## src/rtl/instr_fetch_unit.sv

```systemverilog
// Instruction fetch front end: PC owner, single-outstanding imem req/ack, FIFO-buffered delivery.
// Latency: request issued the edge after FETCH sees space; zero-wait ack delivers two cycles later; full FIFO stalls fetch.

module ifu_fifo #(
   parameter int WIDTH = 64,
   parameter int DEPTH = 2
) (
   input  logic             i_clk,
   input  logic             i_rst_n,
   input  logic             i_flush,
   input  logic             i_push_vld,
   input  logic [WIDTH-1:0] i_push_dat,
   input  logic             i_pop_rdy,
   output logic             o_head_vld,
   output logic [WIDTH-1:0] o_head_dat,
   output logic             o_full
);
   localparam int AW = (DEPTH > 1) ? $clog2(DEPTH) : 1;
   localparam logic [AW:0] LP_DEPTH = (AW+1)'(DEPTH);

   logic [WIDTH-1:0] r_mem [DEPTH];
   logic [AW-1:0]    r_rd_ptr;
   logic [AW-1:0]    r_wr_ptr;
   logic [AW:0]      r_count;
   logic             w_push;
   logic             w_pop;

   assign w_push = i_push_vld & (r_count != LP_DEPTH);
   assign w_pop  = i_pop_rdy & (r_count != '0);

   // Flush beats any push/pop in the same cycle.
   always_ff @(posedge i_clk or negedge i_rst_n) begin
      if (!i_rst_n) begin
         r_rd_ptr <= '0;
         r_wr_ptr <= '0;
         r_count  <= '0;
         for (int i = 0; i < DEPTH; i++) begin
            r_mem[i] <= '0;
         end
      end else if (i_flush) begin
         r_rd_ptr <= '0;
         r_wr_ptr <= '0;
         r_count  <= '0;
      end else begin
         if (w_push) begin
            r_mem[r_wr_ptr] <= i_push_dat;
            r_wr_ptr        <= r_wr_ptr + 1'b1;
         end
         if (w_pop) begin
            r_rd_ptr <= r_rd_ptr + 1'b1;
         end
         case ({w_push, w_pop})
            2'b10:   r_count <= r_count + 1'b1;
            2'b01:   r_count <= r_count - 1'b1;
            default: r_count <= r_count;
         endcase
      end
   end

   assign o_head_vld = (r_count != '0);
   assign o_head_dat = r_mem[r_rd_ptr];
   assign o_full     = (r_count == LP_DEPTH);
endmodule

module instr_fetch_unit #(
   parameter logic [31:0] RESET_PC   = 32'h0000_0000,
   parameter int          FIFO_DEPTH = 2
) (
   input  logic        i_clk,
   input  logic        i_rst_n,
   output logic        o_imem_req,
   output logic [31:0] o_imem_addr,
   input  logic        i_imem_ack,
   input  logic [31:0] i_imem_rdata,
   output logic        o_instr_valid,
   input  logic        i_instr_ready,
   output logic [31:0] o_instruccion,
   output logic [31:0] o_instr_pc,
   input  logic        i_redirect,
   input  logic [31:0] i_redirect_pc
);
   typedef enum logic [1:0] {
      S_FETCH = 2'd0,
      S_WAIT  = 2'd1,
      S_DRAIN = 2'd2
   } state_t;

   typedef struct packed {
      logic [31:0] word;
      logic [31:0] pc;
   } ifu_entry_t;

   state_t      r_state;
   state_t      w_state_nxt;
   logic [31:0] r_pc;
   logic [31:0] w_pc_nxt;
   logic [31:0] r_req_addr;
   logic [31:0] w_req_addr_nxt;
   logic [31:0] w_redirect_pc;
   logic        w_full;
   logic        w_push;
   logic        w_pop;
   logic        w_head_vld;
   ifu_entry_t  w_push_dat;
   ifu_entry_t  w_head_dat;

   assign w_redirect_pc = i_redirect_pc & 32'hFFFF_FFFC;
   // Only a live WAIT ack is kept; DRAIN acks and acks while idle are dropped.
   assign w_push     = (r_state == S_WAIT) & i_imem_ack & ~i_redirect;
   assign w_pop      = w_head_vld & i_instr_ready & ~i_redirect;
   assign w_push_dat = '{word: i_imem_rdata, pc: r_req_addr};

   always_ff @(posedge i_clk or negedge i_rst_n) begin
      if (!i_rst_n) begin
         r_state    <= S_FETCH;
         r_pc       <= RESET_PC;
         r_req_addr <= RESET_PC;
      end else begin
         r_state    <= w_state_nxt;
         r_pc       <= w_pc_nxt;
         r_req_addr <= w_req_addr_nxt;
      end
   end

   always_comb begin
      w_state_nxt    = r_state;
      w_pc_nxt       = r_pc;
      w_req_addr_nxt = r_req_addr;
      case (r_state)
         S_FETCH: begin
            if (!w_full) begin
               w_state_nxt    = S_WAIT;
               w_req_addr_nxt = r_pc;
            end
         end
         S_WAIT: begin
            if (i_imem_ack) begin
               w_state_nxt = S_FETCH;
               w_pc_nxt    = r_req_addr + 32'd4;
            end
         end
         S_DRAIN: begin
            if (i_imem_ack) begin
               w_state_nxt = S_FETCH;
            end
         end
         default: w_state_nxt = S_FETCH;
      endcase
      // A redirect cancels a not-yet-issued request; an outstanding one must still drain.
      if (i_redirect) begin
         w_pc_nxt       = w_redirect_pc;
         w_req_addr_nxt = r_req_addr;
         w_state_nxt    = ((r_state == S_FETCH) || i_imem_ack) ? S_FETCH : S_DRAIN;
      end
   end

   ifu_fifo #(
      .WIDTH ($bits(ifu_entry_t)),
      .DEPTH (FIFO_DEPTH)
   ) u_fifo (
      .i_clk      (i_clk),
      .i_rst_n    (i_rst_n),
      .i_flush    (i_redirect),
      .i_push_vld (w_push),
      .i_push_dat (w_push_dat),
      .i_pop_rdy  (w_pop),
      .o_head_vld (w_head_vld),
      .o_head_dat (w_head_dat),
      .o_full     (w_full)
   );

   assign o_imem_req    = (r_state != S_FETCH);
   assign o_imem_addr   = r_req_addr;
   assign o_instr_valid = w_head_vld;
   assign o_instruccion = w_head_dat.word;
   assign o_instr_pc    = w_head_dat.pc;
endmodule

```

## config.mk

```make
export PLATFORM = asap7
export DESIGN_NAME = instr_fetch_unit
export DESIGN_NICKNAME = d
export VERILOG_FILES = /design/src/rtl/instr_fetch_unit.sv
export SDC_FILE = /design/constraint.sdc
export NUM_CORES = 1
export LEC_CHECK = 0
export ABC_AREA = 1
export BUFFER_PORTS_ARGS = -buffer_cell BUFx2_ASAP7_75t_R
export CAP_MARGIN = 20
export CORE_MARGIN = 2.5
export CORE_UTILIZATION = 63
export CORNER = TC
export DETAILED_ROUTE_END_ITERATION = 10
export GPL_TIMING_DRIVEN = 0
export PLACE_DENSITY = 0.89
export SYNTH_ARGS = -nofsm -noshare
export SYNTH_HDL_FRONTEND = slang
export SYNTH_SLANG_ARGS = --single-unit
```

## constraint.sdc

```tcl
# times in ps, capacitances in fF
create_clock -name i_clk -period 860 [get_ports i_clk]
set_input_delay 172 -clock i_clk [delete_from_list [all_inputs] [get_ports i_clk]]
set_output_delay 172 -clock i_clk [all_outputs]
set_load 2 [all_outputs]
```

==> results of run 1 <==
==> power by group <==
part           internal, W  switching (W)  total (W)
registers         0.000414      0.0000900   0.000504
logic             0.000280       0.000274   0.000554
clock network    0.0000998       0.000109   0.000208
==> cells by family (layout without fill, tap and decap cells) <==
logic type                count (synthesis)  in the layout
AOI/OAI and AO/OA                       322            322
xor gates and xnor gates                  5              5
buffers and inverters                   152            348
DFF                                     198            198
other                                     1            198
and+or+nand+nor                         358            358
==> flip-flops by register name, summed over array words and instances, names as in the netlist <==
register and flops:
u_fifo.r_count 2, u_fifo.r_rd_ptr 1, u_fifo.r_wr_ptr 1, r_state 2, u_fifo.r_mem 128, o_imem_addr 32, r_pc 32
==> per-layer routing <==
layer / GRT usage, % / routed length, um / share of wire [%] / vias to the layer above
M6: 0 / 0 / 0 / 0
M4: 3.64 / 504 / 14 / 119
M7: 0 / 0 / 0 / -
M2: 21.5 / 1120 / 32 / 5990
M5: 2.44 / 124 / 3.5 / 0
M1: - / - / - / 3927
M3: 20.7 / 1770 / 50 / 852
==> area by class of cell <==
class / count / area [sq um] / area share (%)
Inverter: 89 / 4.01 / 2.18
Timing Repair Buffer: 165 / 12.8 / 6.99
Multi-Input combinational cell: 685 / 67.5 / 36.7
Sequential cell: 198 / 75.1 / 40.9
Tie cell: 198 / 8.66 / 4.72
Buffer: 63 / 6.77 / 3.68
Clock inverter: 12 / 1.79 / 0.976
Clock buffer: 19 / 3.75 / 2.04
Tap cell: 114 / 3.32 / 1.81
==> stage by stage <==
stage / utilization, % / cells / cell area (sq um)
floorplan: - / 1233 / 162
global placement: 74.0 / 1510 / 177
detailed placement: 74.4 / 1512 / 178
CTS: 76.7 / 1543 / 184
global route: 76.7 / 1543 / 184
finish: 76.7 / 1543 / 184
==> worst max-delay path by stage <==
stage | cells past startpoint | from | end
global route | 5 | u_fifo.r_rd_ptr | o_instr_pc[28]
finish | 5 | u_fifo.r_rd_ptr | o_instr_pc[15]
CTS | 5 | u_fifo.r_rd_ptr | o_instr_pc[14]
floorplan | 6 | i_redirect | r_pc[3]
detailed placement | 7 | i_imem_ack | r_pc[19]
global placement | 1 | i_rst_n | r_pc[6]
==> Yosys cell counts, types with 5 or more instances <==
master	count
NOR2x1	120
AO21x1	63
DFFASRHQNx1	198
AOI21x1	76
AND3x1	33
NAND2x1	109
OAI21x1	34
OA21x2	68
AOI22x1	9
BUFx6f	5
INVx1	84
BUFx12f	7
NAND3x1	5
BUFx2	36
AO21x2	56
BUFx4f	9
BUFx3	6
AO22x1	12
AND2x2	76
==> critical path, cell delays in order (launching register included) <==
cell	delay, ps
DFFASRHQNx1	65
INVx1	17
BUFx3	34
BUFx2	50
AOI21x1	23
BUFx2	28
==> flow_summary.ini, run 1 <==
[outcome]
status = complete, no violations

[clock_tree]
cts_tree = done
cts_resized = 0
clk_latency_ps = 89
hold_buffers = 0
clkTransAtPathRegs_ps = 18
numCtsBuffers = 17
htreeDepth = 4
cts.sinks = 198
clock_tree.root_cell = BUFx4
cts_setup_buffers = 0
cts_buffer_depth = 2

[placement]
place_ws_ps = 445
dp_hpwl_um = 2740
routabilityCongestion = 0.556
port_buffers = 163

[route]
drc = 0
viasPerCell = 7.06
drt_first_pass_iters = 3
drt_iter0_markers = 245
ant_nets = 0
wl_per_cell_um = 2.28
num_vias = 10900
routed_wl_um = 3520

[synth]
synth_area_leader_cell = DFFASRHQNx1
synth.area.top_cells = DFFASRHQNx1 49%, NOR2x1 6.8%, NAND2x1 6.2%
ys_types = 34
yosys.area_share.adder_pct = 0
syn_area_sq_um = 153
synthArstFlopShare_pct = 100
synth_comb_area_leader = compound AO/OA/AOI/OAI gates
ys.flop_type = DFFASRHQNx1
ys_seq_area_share_pct = 48.9
synthXorXnorAreaFrac_pct = 0.523
synth_top_area_share_pct = 48.9
syn_area_per_cell_sq_um = 0.148
yosys_warnings = 1
synth-simple-area-share_pct = 21.0
syn_inst = 1036
synth-compound-area-share_pct = 22.5
ys_ff_latch = 198

[timing]
tns_ps = 0
timing.hold.ws_ps = 66.2
timing.fmax_mhz = 2090
finalWorstSetupSlack_ps = 381
fin_crit_sh_pct = 55.7
rsz0062_at_grt = no
drv_slew = 0
setup_viol = 0
relSlewSlack_pct = 49.7
period_needed_ps = 479
skew_ps = 8.16
hold_viol = 0
tightest_slew_ps = 161

[floorplan]
die_area_sq_um = 424
initial_core_util_pct = 64.1
num_rows = 57
pin_count = 167
die_w_um = 20.6
die_h_um = 20.6
core-area_sq_um = 239

[setup_path]
crit_type = register to primary output
worstPathMaxFanout = 10
reg2reg_slack_ps = 542
rr_endpoint = u_fifo.r_mem[29]
reg2regPathDepth = 9
end_kind = primary output
cp.arrival_ps = 307
r2r-start = u_fifo.r_count[0]
startpoint_type = register
cp.required_ps = 688

[cells_and_area]
layout_common_cells = 198 x BUFx2, 198 x DFFASRHQNx1, 198 x TIEHIx1
drive_gt1_share_pct = 33.4
syn_to_final_growth_pct = 19.8
fillCellCount = 1225
diodes = 0
nets = 1486

[flow_run]
drv_cap = 0

[global_routing]
grt_pass1_vias = 9908
gr-total-overflow = 0
groute.usage.overall_pct = 9.90
grt_max_degree = 75
grt_pass1_wl_um = 5420

[power]
p_leak_nw = 128
max-vdd-ir-drop_mv = 2.82
powerDensity_nw_per_um2 = 6890
p_total_w = 0.00127

[min_path]
hold_end = u_fifo.r_wr_ptr
worstHoldStart = u_fifo.r_wr_ptr
worstHoldPathCells = 1
hold_class = register to register
(Power assumes the default switching activity.)
==> run 2, diff against run 1 <==
--- a/config.mk
+++ b/config.mk
@@ -5,15 +5,15 @@
 export SDC_FILE = /design/constraint.sdc
 export NUM_CORES = 1
 export LEC_CHECK = 0
-export ABC_AREA = 1
+export ABC_AREA = 0
 export BUFFER_PORTS_ARGS = -buffer_cell BUFx2_ASAP7_75t_R
 export CAP_MARGIN = 20
 export CORE_MARGIN = 2.5
-export CORE_UTILIZATION = 63
+export CORE_UTILIZATION = 52
 export CORNER = TC
 export DETAILED_ROUTE_END_ITERATION = 10
 export GPL_TIMING_DRIVEN = 0
-export PLACE_DENSITY = 0.89
+export PLACE_DENSITY = 0.79
 export SYNTH_ARGS = -nofsm -noshare
 export SYNTH_HDL_FRONTEND = slang
 export SYNTH_SLANG_ARGS = --single-unit
==> constraint.sdc (replaced) <==
# times in ps, capacitances in fF
create_clock -name i_clk -period 400 [get_ports i_clk]
set_input_delay 80 -clock i_clk [delete_from_list [all_inputs] [get_ports i_clk]]
set_output_delay 80 -clock i_clk [all_outputs]
set_load 2 [all_outputs]
==> run 2 against run 1 <==
First-iteration DRC count fell by 1.2%. Worst setup slack got worse by 370 ps. Combinational power rose by 16%. Critical path type unchanged. Critical path depth did not move.
==> flow_summary.ini, run 2 <==
[floorplan]
die_h_um = 21.8
core-area_sq_um = 275
num_rows = 61
pin_count = 167
initial_core_util_pct = 53.1
die_w_um = 21.8
die_area_sq_um = 473

[synth]
synthArstFlopShare_pct = 100
syn_area_sq_um = 146
syn_inst = 1006
syn_area_per_cell_sq_um = 0.145
ys.flop_type = DFFASRHQNx1
ys_top_cells_by_count = 198 x DFFASRHQNx1, 140 x NAND2x1, 137 x OA21x2, 121 x INVx1, 73 x AO21x1
ys_types = 29
ys_ff_latch = 198
synth.area.top_cells = DFFASRHQNx1 51%, OA21x2 9.6%, NAND2x1 8.4%
synth_top_area_share_pct = 51.4
synth_area_leader_cell = DFFASRHQNx1
ys_seq_area_share_pct = 51.4
post-synth-top-count-cell = DFFASRHQNx1
yosys_warnings = 1

[clock_tree]
clock_tree.root_cell = BUFx4
clkTransAtPathRegs_ps = 22
cts_buffer_depth = 2
clk_latency_ps = 88
cts_setup_buffers = 0
cts_tree = done
htreeDepth = 4
cts.sinks = 198
numCtsBuffers = 17

[setup_path]
end_kind = primary output
startpoint_type = register
crit_path_top_delay_cell = DFFASRHQNx1
cpMostUsedCell = BUFx2
crit_type = register to primary output
slowest_delay_ps = 68
worstPathMaxFanout = 10
reg2regPathDepth = 8
crit_chain = BUFx2 > BUFx3 > NAND2x1 > OA21x2 > BUFx2
r2r-start = o_imem_addr[2]
worstSetupStartpoint = u_fifo.r_rd_ptr
rr_endpoint = r_pc[14]
cp.arrival_ps = 305
reg2reg_slack_ps = 30
critPathCapture = o_instr_pc[17]
cp.required_ps = 320

[timing]
tightest_slew_ps = 135
finalWorstSetupSlack_ps = 15.2
setup_viol = 0
fin_crit_sh_pct = 96.2
relSlewSlack_pct = 57.7
rsz0062_at_grt = no
period_needed_ps = 385
drv_slew = 0
skew_ps = 7.30
timing.fmax_mhz = 2600
hold_viol = 0

[cells_and_area]
nets = 1457
multi_input_area_sq_um = 60.1
diodes = 0
top_register = u_fifo.r_mem
syn_to_final_growth_pct = 21.3
layout_common_cells = 230 x BUFx2, 198 x DFFASRHQNx1, 198 x TIEHIx1
regArea_sq_um = 75.1
largest_reg_flops = 128
fin_cells = 1522
drive_gt1_share_pct = 35.3
layout.cells.most_common = BUFx2
fillCellCount = 1494

[flow_run]
drv_cap = 0

[route]
drt_iter0_markers = 242
ant_nets = 0
routed_wl_um = 3560
wl_per_cell_um = 2.34
drc = 0
drt_first_pass_iters = 4
viasPerCell = 6.95
num_vias = 10600

[outcome]
status = complete, no violations

[global_routing]
groute.usage.overall_pct = 8.87
grt_pass1_wl_um = 5380
grt_pass1_vias = 9448
gr-total-overflow = 0
grt_max_degree = 85

[placement]
place_inst = 1490
routabilityCongestion = 0.542
dp_hpwl_um = 2690
port_buffers = 163
place_ws_ps = 20.7

[min_path]
hold_class = input pin to async pin

[power]
powerDensity_nw_per_um2 = 10700
p_leak_nw = 122
max-vdd-ir-drop_mv = 5.31
[run 2: cell types whose count changed after synthesis, sizes merged, moves of 7 or more]
cell,change
OR4,+16
AO221,+13
AOI21,-35
AO21,-46
INV,+32
BUF,+11
XNOR2,+7
AO22,-9
OA21,+69
OAI21,-24
NOR2,-80
NAND2,+27
AND3,-20
OR3,+11
[run 2: through the flow]
| step | util, % | hold WS (ps) | total power (W) | area [sq um] | TNS [ps] |
|---|---|---|---|---|---|
| floorplan | - | 56.8 | 0.00127 | 155 | 0 |
| global placement | 61.9 | 58.8 | 0.00146 | 170 | -5580 |
| detailed placement | 62.2 | 59.7 | 0.00147 | 171 | 0 |
| CTS | 64.4 | 7.43 | 0.00191 | 177 | 0 |
| global route | 64.5 | 2.23 | 0.00196 | 177 | 0 |
| finish | 64.5 | 2.15 | 0.00190 | 177 | 0 |
[run 2: final cells by class]
class	count	share of cell area, %
clock buffers	17	1.90
inverters	121	2.99
well taps	122	2.01
multi-input cells	612	33.9
plain buffers	74	3.12
clock inverters	14	1.50
flip-flops and latches	198	42.4
repair buffers	166	7.28
tie cells	198	4.89
[run 2: kinds of logic after synthesis]
group           synth area share, %
buf+inv                        7.37
simple gates                   18.7
flops                          51.4
xor+xnor                       1.02
other cells                  0.0300
compound gates                 21.5
[run 2: worst min path at each step]
stage / startpoint / endpoint / slack [ps]
final: i_rst_n / r_pc[8] / 2
after global routing: i_rst_n / r_pc[8] / 2
after CTS: i_rst_n / r_pc[8] / 7
after detailed placement: r_pc[14] / r_pc[14] / 60
after global placement: u_fifo.r_mem[95] / u_fifo.r_mem[95] / 59
after floorplan: u_fifo.r_mem[93] / u_fifo.r_mem[93] / 57
[run 2: timing repair]
action | CTS | global route
gates resized for setup | 0 | 4
setup endpoints to repair | 0 | 40
hold buffers | 1 | 0
hold endpoints to repair | 25 | 0
[run 2: per-layer routing]
layer  part of all wire, %  up-vias  global-route usage, %  wire length (um)
M5                     2.6        0                   1.70                91
M4                      15       77                   3.94               547
M7                       0        -                      0                 0
M3                      47      827                   17.1              1670
M6                       0        0                      0                 0
M1                       -     3832                      -                 -
M2                      35     5840                   20.8              1250
[run 2: power by group]
part / leakage (nW) / internal [W] / switching, W
clock network: 7.16 / 0.000200 / 0.000244
logic: 80.9 / 0.000330 / 0.000314
registers: 34.2 / 0.000693 / 0.000117
[run 2: worst max-delay path: cells and delay by family, from the launching register on]
family                 cells  cell delay, ps
AOI/OAI and AO/OA          1              26
buffers and inverters      3             102
DFF                        1              68
and+or+nand+nor            1              17
==> run 3, diff against run 2 <==
--- a/config.mk
+++ b/config.mk
@@ -12,7 +12,6 @@
 export CORE_UTILIZATION = 52
 export CORNER = TC
 export DETAILED_ROUTE_END_ITERATION = 10
-export GPL_TIMING_DRIVEN = 0
 export PLACE_DENSITY = 0.79
 export SYNTH_ARGS = -nofsm -noshare
 export SYNTH_HDL_FRONTEND = slang
==> run 3 against run 2 <==
Sequential share of layout area up 0.88 points. Fmax decreased by 0.26%. Clock-buffer cell count rose by 2. Non-clock buffer count is 47 lower. Power down 0.84%. Critical path type unchanged. Largest cell class unchanged. First-iteration DRC count decreased by 5.0%.
==> flow_summary.ini, run 3 (synthesized netlist as in run 2, its figures left out) <==
[setup_path]
slowest_delay_ps = 63
path_delay_family = buffers and inverters
cp.arrival_ps = 306
reg2regPathDepth = 6
r2r-start = o_imem_addr[4]
crit_type = register to primary output
end_kind = primary output
crit_path_top_delay_cell = DFFASRHQNx1
startpoint_type = register
rr_endpoint = r_pc[29]
crit_chain = BUFx8 > NAND2x1 > OA21x2 > BUFx2
cp.required_ps = 320
reg2reg_slack_ps = 34
cp.depth = 4
crit_buf_inv = 2
worstPathMaxFanout = 90

[placement]
port_buffers = 164
routabilityCongestion = 0.531
dp_hpwl_um = 2360
place_area_sq_um = 168

[min_path]
worstHoldStart = i_imem_rdata[3]
worstHoldPathCells = 2
hold_class = input pin to register
hold_end = u_fifo.r_mem[99]

[power]
max-vdd-ir-drop_mv = 5.71
powerDensity_nw_per_um2 = 10800
p_total_w = 0.00188
p_leak_nw = 118

[cells_and_area]
layout_common_cells = 198 x DFFASRHQNx1, 198 x TIEHIx1, 165 x BUFx2
syn_to_final_growth_pct = 18.9
drive_gt1_share_pct = 33.3
top_register = u_fifo.r_mem
final_cell_area_sq_um = 174
nets = 1410
diodes = 0
post-route-util_pct = 63.2
largest_reg_flops = 128

[global_routing]
busiest_layer = M2
gr-total-overflow = 0
grt_util_m2_pct = 18.6
grt_use_m3_pct = 15.4
grt_max_degree = 97
m4_usage_pct = 4.17
grt_pass1_vias = 9094
grt_pass1_wl_um = 4990
groute.usage.overall_pct = 8.12

[floorplan]
initial_core_util_pct = 53.1
num_rows = 61
die_w_um = 21.8
pin_count = 167
die_h_um = 21.8
core-area_sq_um = 275
die_area_sq_um = 473

[timing]
relSlewSlack_pct = 27.9
drv_slew = 0
timing.fmax_mhz = 2590
rsz0062_at_grt = no
period_needed_ps = 386
tightest_slew_ps = 231
hold_viol = 0
skew_ps = 6.63
fin_crit_sh_pct = 96.5
setup_viol = 0
tns_ps = 0

[outcome]
status = complete, no violations

[route]
ant_nets = 0
wl_m2_um = 1200
routed_wl_um = 3230
route.m4.wl_um = 459
wl_m3_um = 1480
drt_iter0_markers = 230
wl_per_cell_um = 2.19
drc = 0
drt_first_pass_iters = 4
num_vias = 10200
viasPerCell = 6.88

[clock_tree]
numCtsBuffers = 17
cts_tree = done
htreeDepth = 4
cts.sinks = 198
cts_buffer_depth = 2
clock_tree.root_cell = BUFx4
cts_setup_buffers = 0
clkTransAtPathRegs_ps = 22
clk_latency_ps = 87

[flow_run]
drv_cap = 0
run 3: cell types whose count changed in the layout (fill, tap and decap cells not counted), sizes merged:
cell	before	now
BUF	257	212
INV	130	131
CKINVDC	5	3
run 3: worst max-delay path by stage:
stage / from / endpoint / slack (ps)
4_1_cts: u_fifo.r_rd_ptr / o_instruccion[12] / 6
3_3_place_gp: o_imem_addr[4] / r_pc[29] / 48
5_1_grt: u_fifo.r_rd_ptr / o_instr_pc[13] / 1
2_1_floorplan: i_redirect / u_fifo.r_mem[66] / 61
3_5_place_dp: o_imem_addr[4] / r_pc[29] / 45
6_report: u_fifo.r_rd_ptr / o_instr_pc[12] / 14
run 3: area by class of cell:
cell class / count / area, sq um
clock buffers: 19 / 3.62
multi-input cells: 612 / 60.3
inverters: 121 / 5.29
flip-flops and latches: 198 / 75.1
fillers: 1475 / 101
repair buffers: 193 / 15.1
tie cells: 198 / 8.66
clock inverters: 13 / 2.00
well taps: 122 / 3.56
run 3: what timing repair did:
| action | in CTS | in global routing |
|---|---|---|
| endpoints found under the setup margin | 0 | 24 |
| endpoints found under the hold margin | 0 | 2 |
| gates resized for setup | 0 | 4 |
| hold buffers | 0 | 1 |
run 3: power by group:
part	total, W	internal [W]	switching [W]	leakage [nW]
sequential	0.000818	0.000693	0.000125	34.2
combinational	0.000625	0.000326	0.000300	76.5
clock	0.000439	0.000206	0.000233	7.07
run 3: worst register-to-register path: stages (launching register included):
cell and delay (ps):
DFFASRHQNx1 77, OR5x1 76, OR4x1 47, BUFx3 34, OR4x1 59, AND2x2 24
AO222x2 41
run 3: metal layers:
metal	up-vias	share of wire [%]
M1	3739	-
M2	5610	37
M3	703	46
M4	102	14
M5	0	2.8
M6	0	0
M7	-	0
run 3: per-stage QoR:
stage / std cells / hold slack, ps / setup slack, ps
after floorplan: 1203 / 56.8 / 60.9
after global placement: 1443 / 58.6 / 47.5
after detailed placement: 1443 / 58.9 / 45.5
after CTS: 1475 / 8.74 / 6.39
after global routing: 1476 / 7.93 / 1.46
final: 1476 / 11.7 / 14.2
